$ cat src/rtl/four_two_encoder_seq_pkg.sv
// Shared definitions for the sequential request encoder: default sizing and FSM state encodings.
package four_two_encoder_seq_pkg;

    localparam int unsigned N_REQ_DEF  = 4;
    localparam int unsigned CODE_W_DEF = 2;

    typedef enum logic {
        ST_IDLE  = 1'b0,
        ST_SERVE = 1'b1
    } state_e;

endpackage

$ cat src/rtl/four_two_encoder_seq_prio_pick.sv
// Combinational priority picker: first set bit of cand, searching upward from base (mod N_REQ).
module four_two_encoder_seq_prio_pick
    import four_two_encoder_seq_pkg::*;
#(
    parameter int unsigned N_REQ  = N_REQ_DEF,
    parameter int unsigned CODE_W = CODE_W_DEF
) (
    input  logic [N_REQ-1:0]  cand,
    input  logic [CODE_W-1:0] base,
    output logic [CODE_W-1:0] idx,
    output logic              hit
);

    logic [CODE_W-1:0] pos_c;

    // Walk offsets from farthest to nearest so the offset closest to base wins.
    always_comb begin
        idx   = '0;
        hit   = 1'b0;
        pos_c = '0;
        for (int k = int'(N_REQ) - 1; k >= 0; k--) begin
            pos_c = base + CODE_W'(k);
            if (cand[pos_c]) begin
                idx = pos_c;
                hit = 1'b1;
            end
        end
    end

endmodule

$ cat src/rtl/four_two_encoder_seq.sv
// Sequential request encoder: sticky pending mask, one binary code per valid/ready handshake.
// Define ENC_ROUND_ROBIN_EN for rotating priority; otherwise lowest index wins.
module four_two_encoder_seq
    import four_two_encoder_seq_pkg::*;
#(
    parameter int unsigned N_REQ  = N_REQ_DEF,
    parameter int unsigned CODE_W = CODE_W_DEF
) (
    input  logic              clk,
    input  logic              rst,
    input  logic              en,
    input  logic [N_REQ-1:0]  req,
    output logic [CODE_W-1:0] code,
    output logic              valid,
    input  logic              ready,
    output logic              busy,
    output logic              drop
);

    state_e            state_q, state_d;
    logic [N_REQ-1:0]  pend_q, pend_d;
    logic [CODE_W-1:0] code_q, code_d;
    logic              valid_q, valid_d;
    logic              drop_q, drop_d;

    logic [N_REQ-1:0]  new_req_c;
    logic [N_REQ-1:0]  cand_c;
    logic [N_REQ-1:0]  rest_c;
    logic [CODE_W-1:0] pick_idx_c;
    logic              pick_hit_c;
    logic [CODE_W-1:0] base_c;

    assign new_req_c = en ? req : '0;
    assign cand_c    = pend_q | new_req_c;
    assign rest_c    = cand_c & ~(N_REQ'(1) << pick_idx_c);

    four_two_encoder_seq_prio_pick #(
        .N_REQ  (N_REQ),
        .CODE_W (CODE_W)
    ) u_pick (
        .cand (cand_c),
        .base (base_c),
        .idx  (pick_idx_c),
        .hit  (pick_hit_c)
    );

`ifdef ENC_ROUND_ROBIN_EN
    logic [CODE_W-1:0] rr_base_q;
    logic              load_c;

    // A new code is loaded whenever the picker hits and the output slot is free.
    assign load_c = pick_hit_c & ((state_q == ST_IDLE) | ready);

    always_ff @(posedge clk) begin
        if (rst) begin
            rr_base_q <= '0;
        end else if (load_c) begin
            rr_base_q <= pick_idx_c + CODE_W'(1);
        end
    end

    assign base_c = rr_base_q;
`else
    assign base_c = '0;
`endif

    // Next-state and output logic.
    always_comb begin
        state_d = state_q;
        pend_d  = pend_q;
        code_d  = code_q;
        valid_d = valid_q;
        drop_d  = |(new_req_c & pend_q);

        case (state_q)
            ST_IDLE: begin
                valid_d = 1'b0;
                if (pick_hit_c) begin
                    code_d  = pick_idx_c;
                    valid_d = 1'b1;
                    pend_d  = rest_c;
                    state_d = ST_SERVE;
                end
            end
            ST_SERVE: begin
                if (!ready) begin
                    pend_d = cand_c;
                end else if (pick_hit_c) begin
                    code_d  = pick_idx_c;
                    valid_d = 1'b1;
                    pend_d  = rest_c;
                end else begin
                    valid_d = 1'b0;
                    pend_d  = '0;
                    state_d = ST_IDLE;
                end
            end
            default: begin
                valid_d = 1'b0;
                pend_d  = '0;
                state_d = ST_IDLE;
            end
        endcase
    end

    always_ff @(posedge clk) begin
        if (rst) begin
            state_q <= ST_IDLE;
            pend_q  <= '0;
            code_q  <= '0;
            valid_q <= 1'b0;
            drop_q  <= 1'b0;
        end else begin
            state_q <= state_d;
            pend_q  <= pend_d;
            code_q  <= code_d;
            valid_q <= valid_d;
            drop_q  <= drop_d;
        end
    end

    assign code  = code_q;
    assign valid = valid_q;
    assign drop  = drop_q;
    assign busy  = (pend_q != '0) | valid_q;

endmodule

$ cat config.mk
export PLATFORM = ihp-sg13g2
export DESIGN_NAME = four_two_encoder_seq
export DESIGN_NICKNAME = d
export VERILOG_FILES = /design/src/rtl/four_two_encoder_seq_pkg.sv /design/src/rtl/four_two_encoder_seq_prio_pick.sv /design/src/rtl/four_two_encoder_seq.sv
export SDC_FILE = /design/constraint.sdc
export NUM_CORES = 1
export LEC_CHECK = 0
export ABC_AREA = 1
export BUFFER_PORTS_ARGS = -buffer_cell sg13g2_buf_2
export CELL_PAD_IN_SITES_DETAIL_PLACEMENT = 1
export CELL_PAD_IN_SITES_GLOBAL_PLACEMENT = 1
export CORE_AREA = 20 20 83 86
export DETAILED_ROUTE_END_ITERATION = 6
export DIE_AREA = 0 0 103 106
export PLACE_DENSITY_LB_ADDON = 0.2
export SYNTH_ARGS = -nofsm -noshare
export SYNTH_HDL_FRONTEND = slang
export SYNTH_SLANG_ARGS = --single-unit
$ cat constraint.sdc
create_clock -name clk -period 2.12 [get_ports clk]
set_input_delay 0.212 -clock clk [delete_from_list [all_inputs] [get_ports clk]]
set_output_delay 0.212 -clock clk [all_outputs]
set_load 0.01 [all_outputs]
; Word level (Yosys, flattened, before mapping)
; Index checks and enable logic that the tools add are counted.
; W data, S select, Z words.
[totals]
out_inout_bits = 5
input_bits = 8
elab_cells = 37
regBits = 9
[op_classes]
n_reduce_logical = 2
eq_ne = 2
mux = 21
n_shift = 1
bitwise = 6
[ops]
columns = op, n
row1 = $mux W4, 4
row2 = $mux W2, 6
row3 = $and A4 B4 Y4, 2
row4 = $pmux W4 S2, 1
row5 = $mux W1, 7
row6 = $ne A2 B2 Y1 const B, 2
row7 = $not A4 Y4, 1
row8 = $or A4 B4 Y4, 1
row9 = $pmux W1 S2, 2
row10 = $pmux W2 S2, 1
row11 = $reduce_bool A4 Y1, 1
row12 = $reduce_or A4 Y1, 1
row13 = $shl A1 B2 Y4 const A, 1
row14 = $not A1 Y1, 1
row15 = $or A1 B1 Y1, 1

; Longest topological paths before layout
; Gate-level depths: netlist (run 1).
[logic_depth]
depth_word = 12
depth_mapped = 7
mapped_depth_nobuf = 7

; Hierarchy
; A second synthesis (run 1) with hierarchy kept.
[hier_totals]
hier_cells = 118
area_unflattened_um2 = 1386.2
[by_module_without_submodules]
columns = module, area_per_inst_um2, seq_area_each_um2, instances, cells_per_inst
row1 = four_two_encoder_seq, 985.2, 440.9, 1, 80
row2 = four_two_encoder_seq_prio_pick, 401.0, 0.0, 1, 38

; Worst setup path after synthesis (run 1)
; OpenSTA, ideal clock, no wires.
[synth_path]
path_kind = input -> register
from = input port req[2]
to = register code_q[0], in the netlist code[0]
required_ns = 1.999
setup_time_ns = 0.121
setup_slack_ns = 1.414
arrival_time_ns = 0.585
n_path_buf = 0
stages = 7
path_cell_list = nand2_2 -> nand2_2 -> nor2_2 -> nand2_2 -> nand2_2 -> nand2_2 -> a21oi_2
[synth_between]
elab_chain_len = 8
word_cells_on_any_way = 11
cone_classes = mux (10) / bitwise (1)
[synth_rtl]
columns = item, line_no
row1 = from (decl), four_two_encoder_seq.sv:12  ; input logic [N_REQ-1:0] req,
row2 = $mux W4 *, four_two_encoder_seq.sv:33  ; assign new_req_c = en ? req : '0;
row3 = $or A4 B4 Y4 *, four_two_encoder_seq.sv:34  ; assign cand_c = pend_q | new_req_c;
row4 = $mux W2 / $mux W1 (equally long branches) (3 in series), four_two_encoder_seq_prio_pick.sv:23  ; if (cand[pos_c]) begin
row5 = $mux W2 *, "four_two_encoder_seq.sv:78, four_two_encoder_seq.sv:88"
row6 = $mux W2, four_two_encoder_seq.sv:86  ; if (!ready) begin
row7 = $pmux W2 S2 *, four_two_encoder_seq.sv:75  ; case (state_q)
row8 = to (signal assigned), four_two_encoder_seq.sv:116  ; code_q <= code_d;
row9 = to (decl), four_two_encoder_seq.sv:22  ; logic [CODE_W-1:0] code_q, code_d;
; Every way passes the cells marked *; elsewhere a longest branch is shown, timed or not. The select of a mux whose other input is x is not followed.
; A chain may end at the register's enable or synchronous reset.

; Final worst setup path (run 1)
[layout_path]
from = register valid_q, in the netlist valid
to = output port busy
[layout_between]
elab_chain_len = 1
[layout_rtl]
columns = item, line_no
row1 = from (decl), four_two_encoder_seq.sv:23  ; logic valid_q, valid_d;
row2 = from (signal assigned), four_two_encoder_seq.sv:117  ; valid_q <= valid_d;
row3 = $or A1 B1 Y1, four_two_encoder_seq.sv:125  ; assign busy = (pend_q != '0) | valid_q;
row4 = to (decl), four_two_encoder_seq.sv:16  ; output logic busy,
; No other way between the ends.

==> results.md, run 1 <==
| Step | Quantity | Reported |
|:---|:---|:---|
| timing | Pins over their fanout limit | 0 |
| timing | Tightest slew margin relative to the limit | 94.7% |
| cts | Post-CTS Resized | 0 |
| yosys | Post-synthesis compound-gate area fraction | 7.57% |
| power | Largest vdd supply drop | 1490 uV |
| finish | Number of inserted diodes | 0 |
| drt | Number of routed nets with antenna violations | 0 |
| setup path | Worst-path maximum fanout | 3 |
| cts | Number of sinks handled by clock tree synthesis | 9 |
| timing | Final Max Slew Viols | 0 |
| yosys | Number of library cell types mapped by synthesis | 17 |
| floorplanning | Initial standard-cell utilization of the core | 23.5% |
| floorplanning | Ports | 13 |
| grt | Number of antenna violations at the first check in global routing | 0 |
| timing | Number of failing hold endpoints at the final stage | 0 |
| cts | CTS clk-pin slew, worst paths | 0.06 ns |
| place | Quantity of I/O buffers inserted on ports | 12 |
| setup path | Reg-to-Reg Start | pend_q[1] |
| setup path | CP arrival | 0.69 ns |
| timing | Final Cycle Share | 42.8% |
| grt | Total gr overflow | 0 |
| yosys | Total number of yosys warnings | 1 |
| yosys | Parity-gate share of the synthesized area counting xor and xnor cells | 0% |
| setup path | Worst Setup Path Type | reg -> out |
| finish | Nets | 88 |
| yosys | Syn_area_per_cell | 16.1 sq um |
| timing | Setup violators final | 0 |
| power | Total power per unit cell area | 334 nW/um^2 |
| timing | Slew at the pin with the worst max-slew slack | 0.133 ns |
| cts | TritonCTS clock tree | done |
| timing | Total negative slack | 0 ns |
| yosys | Post-synthesis register bit count | 9 |
| finish | Final core occ | 28.8% |
| yosys | Most frequent cell after synthesis | sg13g2_nand2_2 |
| drt | Iteration-0 DRC count of the detailed router | 22 |
| cts | H-Tree Level Count | 1 |
| power | Leak Pwr | 162 nW |
| floorplanning | Site Rows | 16 |
| yosys | Post-synth top area share | 49.7% |
| job | Number of max-cap violations | 0 |
| finish | Non-Filler Instances | 79 |
| setup path | Sort of element at the start of the critical path | register |
| place | Post-DP HPWL | 1.27 mm |
| yosys | Gate Count Post-Synth | 55 |
| grt | Via count of the first global-routing pass | 432 |
| power | Post-layout power | 0.363 mW |
| setup path | Critical path data required time | 1.91 ns |
| drt | DR vias | 389 |
| finish | Fraction of final layout cells sized beyond drive strength 1 | 48.1% |
| yosys | Netlist Area Pre-Place | 887 sq um |
| drt | Via-per-instance ratio | 4.92 |
| yosys | Synth Flop Type | sg13g2_dfrbpq_1 |
| yosys | List of most frequent post-synthesis cells | 12 x sg13g2_nand2_2, 9 x sg13g2_dfrbpq_1, 6 x sg13g2_nor2_1, 4 x sg13g2_inv_2, 4 x sg13g2_nor3_1 |
| yosys | Synth area leaders | sg13g2_dfrbpq_1 50%, sg13g2_nand2_2 15%, sg13g2_a21oi_2 4.9% |
| hold path | Hold/Removal Path Class | in -> reg |
| place | GP Congestion | 0.479 |
| setup path | Capturing instance or port of the critical path | busy |
| grt | Maximum number of pins on one net before global-route repair | 9 |
| cts | Count of hold buffers inserted by post-cts repair | 0 |
| floorplanning | Die X | 103 um |
| place | Number of cells after detailed placement | 75 |
| setup path | Worst-case reg-to-reg path depth | 7 |
| yosys | Main combinational cell family by area after synthesis | simple AND/OR/NAND/NOR gates |
| setup path | Setup crit start | valid |
| drt | Post-DR wirelength/cell | 19.6 um |
| yosys | Largest area contributor in the netlist | sg13g2_dfrbpq_1 |
| timing | Worst Hold Slack | 0.247 ns |
| timing | Highest achievable clock rate | 1100 MHz |
| drt | Total wire length | 1.55 mm |
| drt | Count of TritonRoute iterations in the first routing pass | 4 |
| timing | Setup repair after global routing missed its margin | false |
| finish | Area Growth Syn to Fin | 22.5% |
| yosys | Sequential-to-total area share from yosys stat | 49.7% |
| timing | Clock tree skew after final layout | 0.000812 ns |
| drt | Detailed-route DRC error count | 0 |
| floorplanning | Vertical die dimension | 106 um |
| grt | Total routing usage reported by global routing | 2.27% |
| cts | Maximum number of buffers from clock root to sink | 2 |
| floorplanning | Area enclosed by the die boundary | 10,900 sq um |
| cts | Root Buffer Master | sg13g2_buf_2 |
| yosys | Portion of netlist area occupied by mux cells | 0% |
| setup path | Setup slack of the worst register-to-register path | 1.37 ns |
| cts | Setup bufs post-CTS | 0 |
| floorplanning | Core area | 3770 sq um |
| run status | Status | finished clean |
| grt | Wire length of the first global-routing pass | 2.55 mm |
| setup path | CP Capture Type | primary output |
| yosys | Simple-gate portion of the synthesized area | 36.8% |
| timing | Final period demand of the worst path | 0.906 ns |
| cts | Source-to-sink clock delay at the later pin of the worst-skew pair | 0.16 ns |
| cts | CTS Buf Count | 3 |
| floorplanning | Tap cells | 0 |
| setup path | Reg2reg end | code[1] |
[layout by cell type (no fill, tap or decap)]
cell type	n
sg13g2_buf_2	15
sg13g2_nand2_2	12
sg13g2_dfrbpq_1	9
sg13g2_tiehi	9
sg13g2_nor2_1	6
sg13g2_nor3_1	4
sg13g2_inv_2	4
sg13g2_inv_1	4
sg13g2_a21oi_2	3
sg13g2_nand2b_2	2
sg13g2_nor4_1	2
sg13g2_nor2_2	2
sg13g2_nor2b_1	2
sg13g2_nand3_1	1
sg13g2_nand2b_1	1
sg13g2_a221oi_1	1
sg13g2_o21ai_1	1
sg13g2_nand2_1	1
[critical path, cell delays in order, from the launching register on]
cell and delay [ns]:
sg13g2_dfrbpq_1 0.20, sg13g2_nor3_1 0.13, sg13g2_nand3_1 0.10, sg13g2_buf_2 0.10
[through the flow]
step | setup slack [ns] | instance area (sq um)
after global placement | 1.22 | 1050
after CTS | 1.19 | 1090
final | 1.21 | 1090
after global routing | 1.11 | 1090
after detailed placement | 1.25 | 1050
after floorplan | 1.41 | 945
[layer usage]
layer | GRT usage [%] | wire [um]
Metal2 | 5.47 | 767
Metal3 | 3.85 | 760
Metal4 | 0 | 22
Metal5 | 0 | 0
[power breakdown]
| group | switching [mW] | total (mW) | internal (mW) |
|---|---|---|---|
| Clock | 0.0371 | 0.0668 | 0.0295 |
| Sequential | 0.00371 | 0.245 | 0.241 |
| Combinational | 0.0297 | 0.0516 | 0.0219 |
[layout make-up]
class                      instances  area [sq um]
fill                             293          2690
sequential                         9           441
multi-input combinational         38           394
timing repair buffer              12           109
tie                                9          65.3
inverter                           7          45.4
clock buffer                       3          27.2
clock inverter                     1          5.44
[flip-flops by register name, indices dropped and copies added (netlist names)]
signal   count
code         2
valid        1
pend_q       4
drop         1
state_q      1
[how the worst min path moves through the flow]
stage | from | to | slack [ns] | cells past startpoint
detailed placement | code[0] | code[0] | 0.29 | 2
CTS | rst | code[1] | 0.24 | 2
global route | rst | code[1] | 0.23 | 2
global placement | code[0] | code[0] | 0.29 | 2
floorplan | rst | code[0] | 0.26 | 1
finish | rst | code[1] | 0.25 | 2
[cell families (layout without fill, tap and decap cells)]
group	count (synthesis)	after routing
AOI/OAI and AO/OA	5	5
buffers and inverters	7	23
DFF	9	9
other	1	9
and+or+nand+nor	33	33
Power figures use the tool's default switching activity.
==> inputs of run 2 (changes only) <==
==> constraint.sdc (replaced) <==
create_clock -name clk -period 0.8 [get_ports clk]
set_input_delay 0.08 -clock clk [delete_from_list [all_inputs] [get_ports clk]]
set_output_delay 0.08 -clock clk [all_outputs]
set_load 0.01 [all_outputs]
==> results.md, run 2 (synthesis gave the netlist of run 1 again) <==
| Step | Quantity | Reported |
|:---|:---|:---|
| timing | Number of failing hold endpoints at the final stage | 0 |
| timing | Final Cycle Share | 94.9% |
| timing | Highest achievable clock rate | 1320 MHz |
| setup path | Family with the most delay on the worst path | simple AND/OR/NAND/NOR gates |
| finish | Commonest cells after routing, fill and taps aside | 15 x sg13g2_buf_2, 12 x sg13g2_nand2_2, 9 x sg13g2_tiehi |
| timing | Setup violators final | 0 |
| timing | Final Max Slew Viols | 0 |
| cts | Root Buffer Master | sg13g2_buf_2 |
| drt | Iteration-0 DRC count of the detailed router | 11 |
| drt | Count of TritonRoute iterations in the first routing pass | 2 |
| finish | Non-Filler Instances | 81 |
| setup path | Critical-path cell list | inv_2 > nand2_2 > inv_2 > nand2_2 > nor2_2 > nand2b_1 > a21oi_2 |
| setup path | Worst Setup Path Type | reg -> reg |
| setup path | CP arrival | 0.80 ns |
| run status | Status | finished clean |
| drt | Total wire length | 1.57 mm |
| timing | Worst Hold Slack | 0.113 ns |
| power | Leak Pwr | 159 nW |
| timing | Final period demand of the worst path | 0.760 ns |
| timing | Post-route worst setup slack | 0.0404 ns |
| floorplanning | Ports | 13 |
| floorplanning | Core area | 3770 sq um |
| grt | Number of antenna violations at the first check in global routing | 0 |
| place | Post-DP HPWL | 1.31 mm |
| cts | CTS Buf Count | 3 |
| finish | Commonest non-fill, non-tap cell in the layout | sg13g2_buf_2 |
| place | Post-Place Setup Slack | 0.0488 ns |
| cts | Number of sinks handled by clock tree synthesis | 9 |
| power | Post-layout power | 0.981 mW |
| place | Quantity of I/O buffers inserted on ports | 12 |
| grt | Wire length of the first global-routing pass | 2.41 mm |
| timing | Slew at the pin with the worst max-slew slack | 0.131 ns |
| setup path | Critical path data required time | 0.84 ns |
| setup path | Sort of element at the start of the critical path | register |
| finish | Number of inserted diodes | 0 |
| finish | Fillers | 303 |
| setup path | Largest stage delay, worst path | 0.20 ns |
| drt | Via-per-instance ratio | 4.73 |
| setup path | Worst-path maximum fanout | 3 |
| finish | Fraction of final layout cells sized beyond drive strength 1 | 54.3% |
| finish | Number of flip-flops under the largest register name | 4 |
| finish | Final core occ | 29.9% |
| timing | Tightest slew margin relative to the limit | 94.8% |
| setup path | Worst path slowest cell | sg13g2_dfrbpq_2 |
| setup path | CP Capture Type | register |
| floorplanning | Vertical die dimension | 106 um |
| job | Number of max-cap violations | 0 |
| grt | Via count of the first global-routing pass | 433 |
| drt | Number of routed nets with antenna violations | 0 |
| timing | Clock tree skew after final layout | 0.000819 ns |
| drt | DR vias | 383 |
| place | Number of cells after detailed placement | 75 |
| grt | Maximum number of pins on one net before global-route repair | 9 |
| floorplanning | Tap cells | 0 |
| cts | H-Tree Level Count | 1 |
| floorplanning | Area enclosed by the die boundary | 10,900 sq um |
| floorplanning | Die X | 103 um |
| hold path | Hold/Removal Path Class | in -> reg |
| drt | Detailed-route DRC error count | 0 |
| place | GP Congestion | 0.479 |
| cts | CTS clk-pin slew, worst paths | 0.06 ns |
| cts | Source-to-sink clock delay at the later pin of the worst-skew pair | 0.16 ns |
| finish | Nets | 90 |
| timing | Pins over their fanout limit | 0 |
| floorplanning | Site Rows | 16 |
| grt | Total gr overflow | 0 |
| cts | Maximum number of buffers from clock root to sink | 2 |
| finish | Final cell area excluding filler cells | 1130 sq um |
| timing | Setup repair after global routing missed its margin | true |
| power | Total power per unit cell area | 869 nW/um^2 |
| finish | Most flops, register | pend_q |
| cts | TritonCTS clock tree | done |
| grt | Total routing usage reported by global routing | 2.18% |
| floorplanning | Initial standard-cell utilization of the core | 23.5% |
| place | Area of placed instances | 1050 sq um |
| finish | Area Growth Syn to Fin | 27.2% |
| power | Largest vdd supply drop | 2650 uV |
| timing | Total negative slack | 0 ns |
| drt | Post-DR wirelength/cell | 19.4 um |
| setup path | Count of buffer and inverter cells on the critical path | 2 |
## run 2: cell types whose count changed in the layout (fill, tap and decap cells not counted)
cell             delta
sg13g2_inv_1        -1
sg13g2_nor2_2       +1
sg13g2_buf_1        +2
sg13g2_nor2_1       -1
sg13g2_nor4_1       -1
sg13g2_dfrbpq_1     -2
sg13g2_inv_2        +1
sg13g2_nor3_2       +1
sg13g2_nor4_2       +1
sg13g2_dfrbpq_2     +2
sg13g2_nor3_1       -1
## run 2: where the power goes
part | internal (mW) | switching [mW]
registers | 0.641 | 0.00982
clock network | 0.0784 | 0.103
logic | 0.0644 | 0.0839
## run 2: metal layers
| metal | global-route usage, % | vias to the layer above | wire [um] |
|---|---|---|---|
| Metal3 | 3.79 | 2 | 761 |
| Metal2 | 5.10 | 154 | 797 |
| Metal1 | - | 227 | - |
| Metal5 | 0 | - | 0 |
| Metal4 | 0 | 0 | 11 |
## run 2: path summary, 6_finish.rpt
path                            slack, ns  cells past startpoint  startpoint      end
worst max-delay path                 0.04                      7   pend_q[0]  code[1]
worst min-delay path                 0.11                      2         rst  code[0]
worst min register to register       0.31                      2     code[0]  code[0]
worst max register to register       0.04                      7   pend_q[0]  code[1]
## run 2: worst register-to-register path, stage by stage (launching register included)
cell             delay, ns
sg13g2_dfrbpq_2       0.20
sg13g2_inv_2          0.03
sg13g2_nand2_2        0.06
sg13g2_inv_2          0.04
sg13g2_nand2_2        0.07
sg13g2_nor2_2         0.08
sg13g2_nand2b_1       0.09
sg13g2_a21oi_2        0.06
## run 2: final cells by class
cell class,count,area (sq um),area share [%]
flip-flops and latches,9,445,39.4
multi-input cells,38,415,36.8
repair buffers,14,123,10.9
tie cells,9,65.3,5.79
inverters,7,47.2,4.18
clock buffers,3,27.2,2.41
clock inverters,1,5.44,0.482
## run 2: repair_timing
| item | in CTS | in global routing |
|---|---|---|
| setup buffers | 0 | 2 |
| pin swaps | 0 | 5 |
| hold buffers | 0 | 0 |
| cloned | 0 | 0 |
| setup endpoints to repair | 1 | 3 |
| gates resized for setup | 1 | 5 |
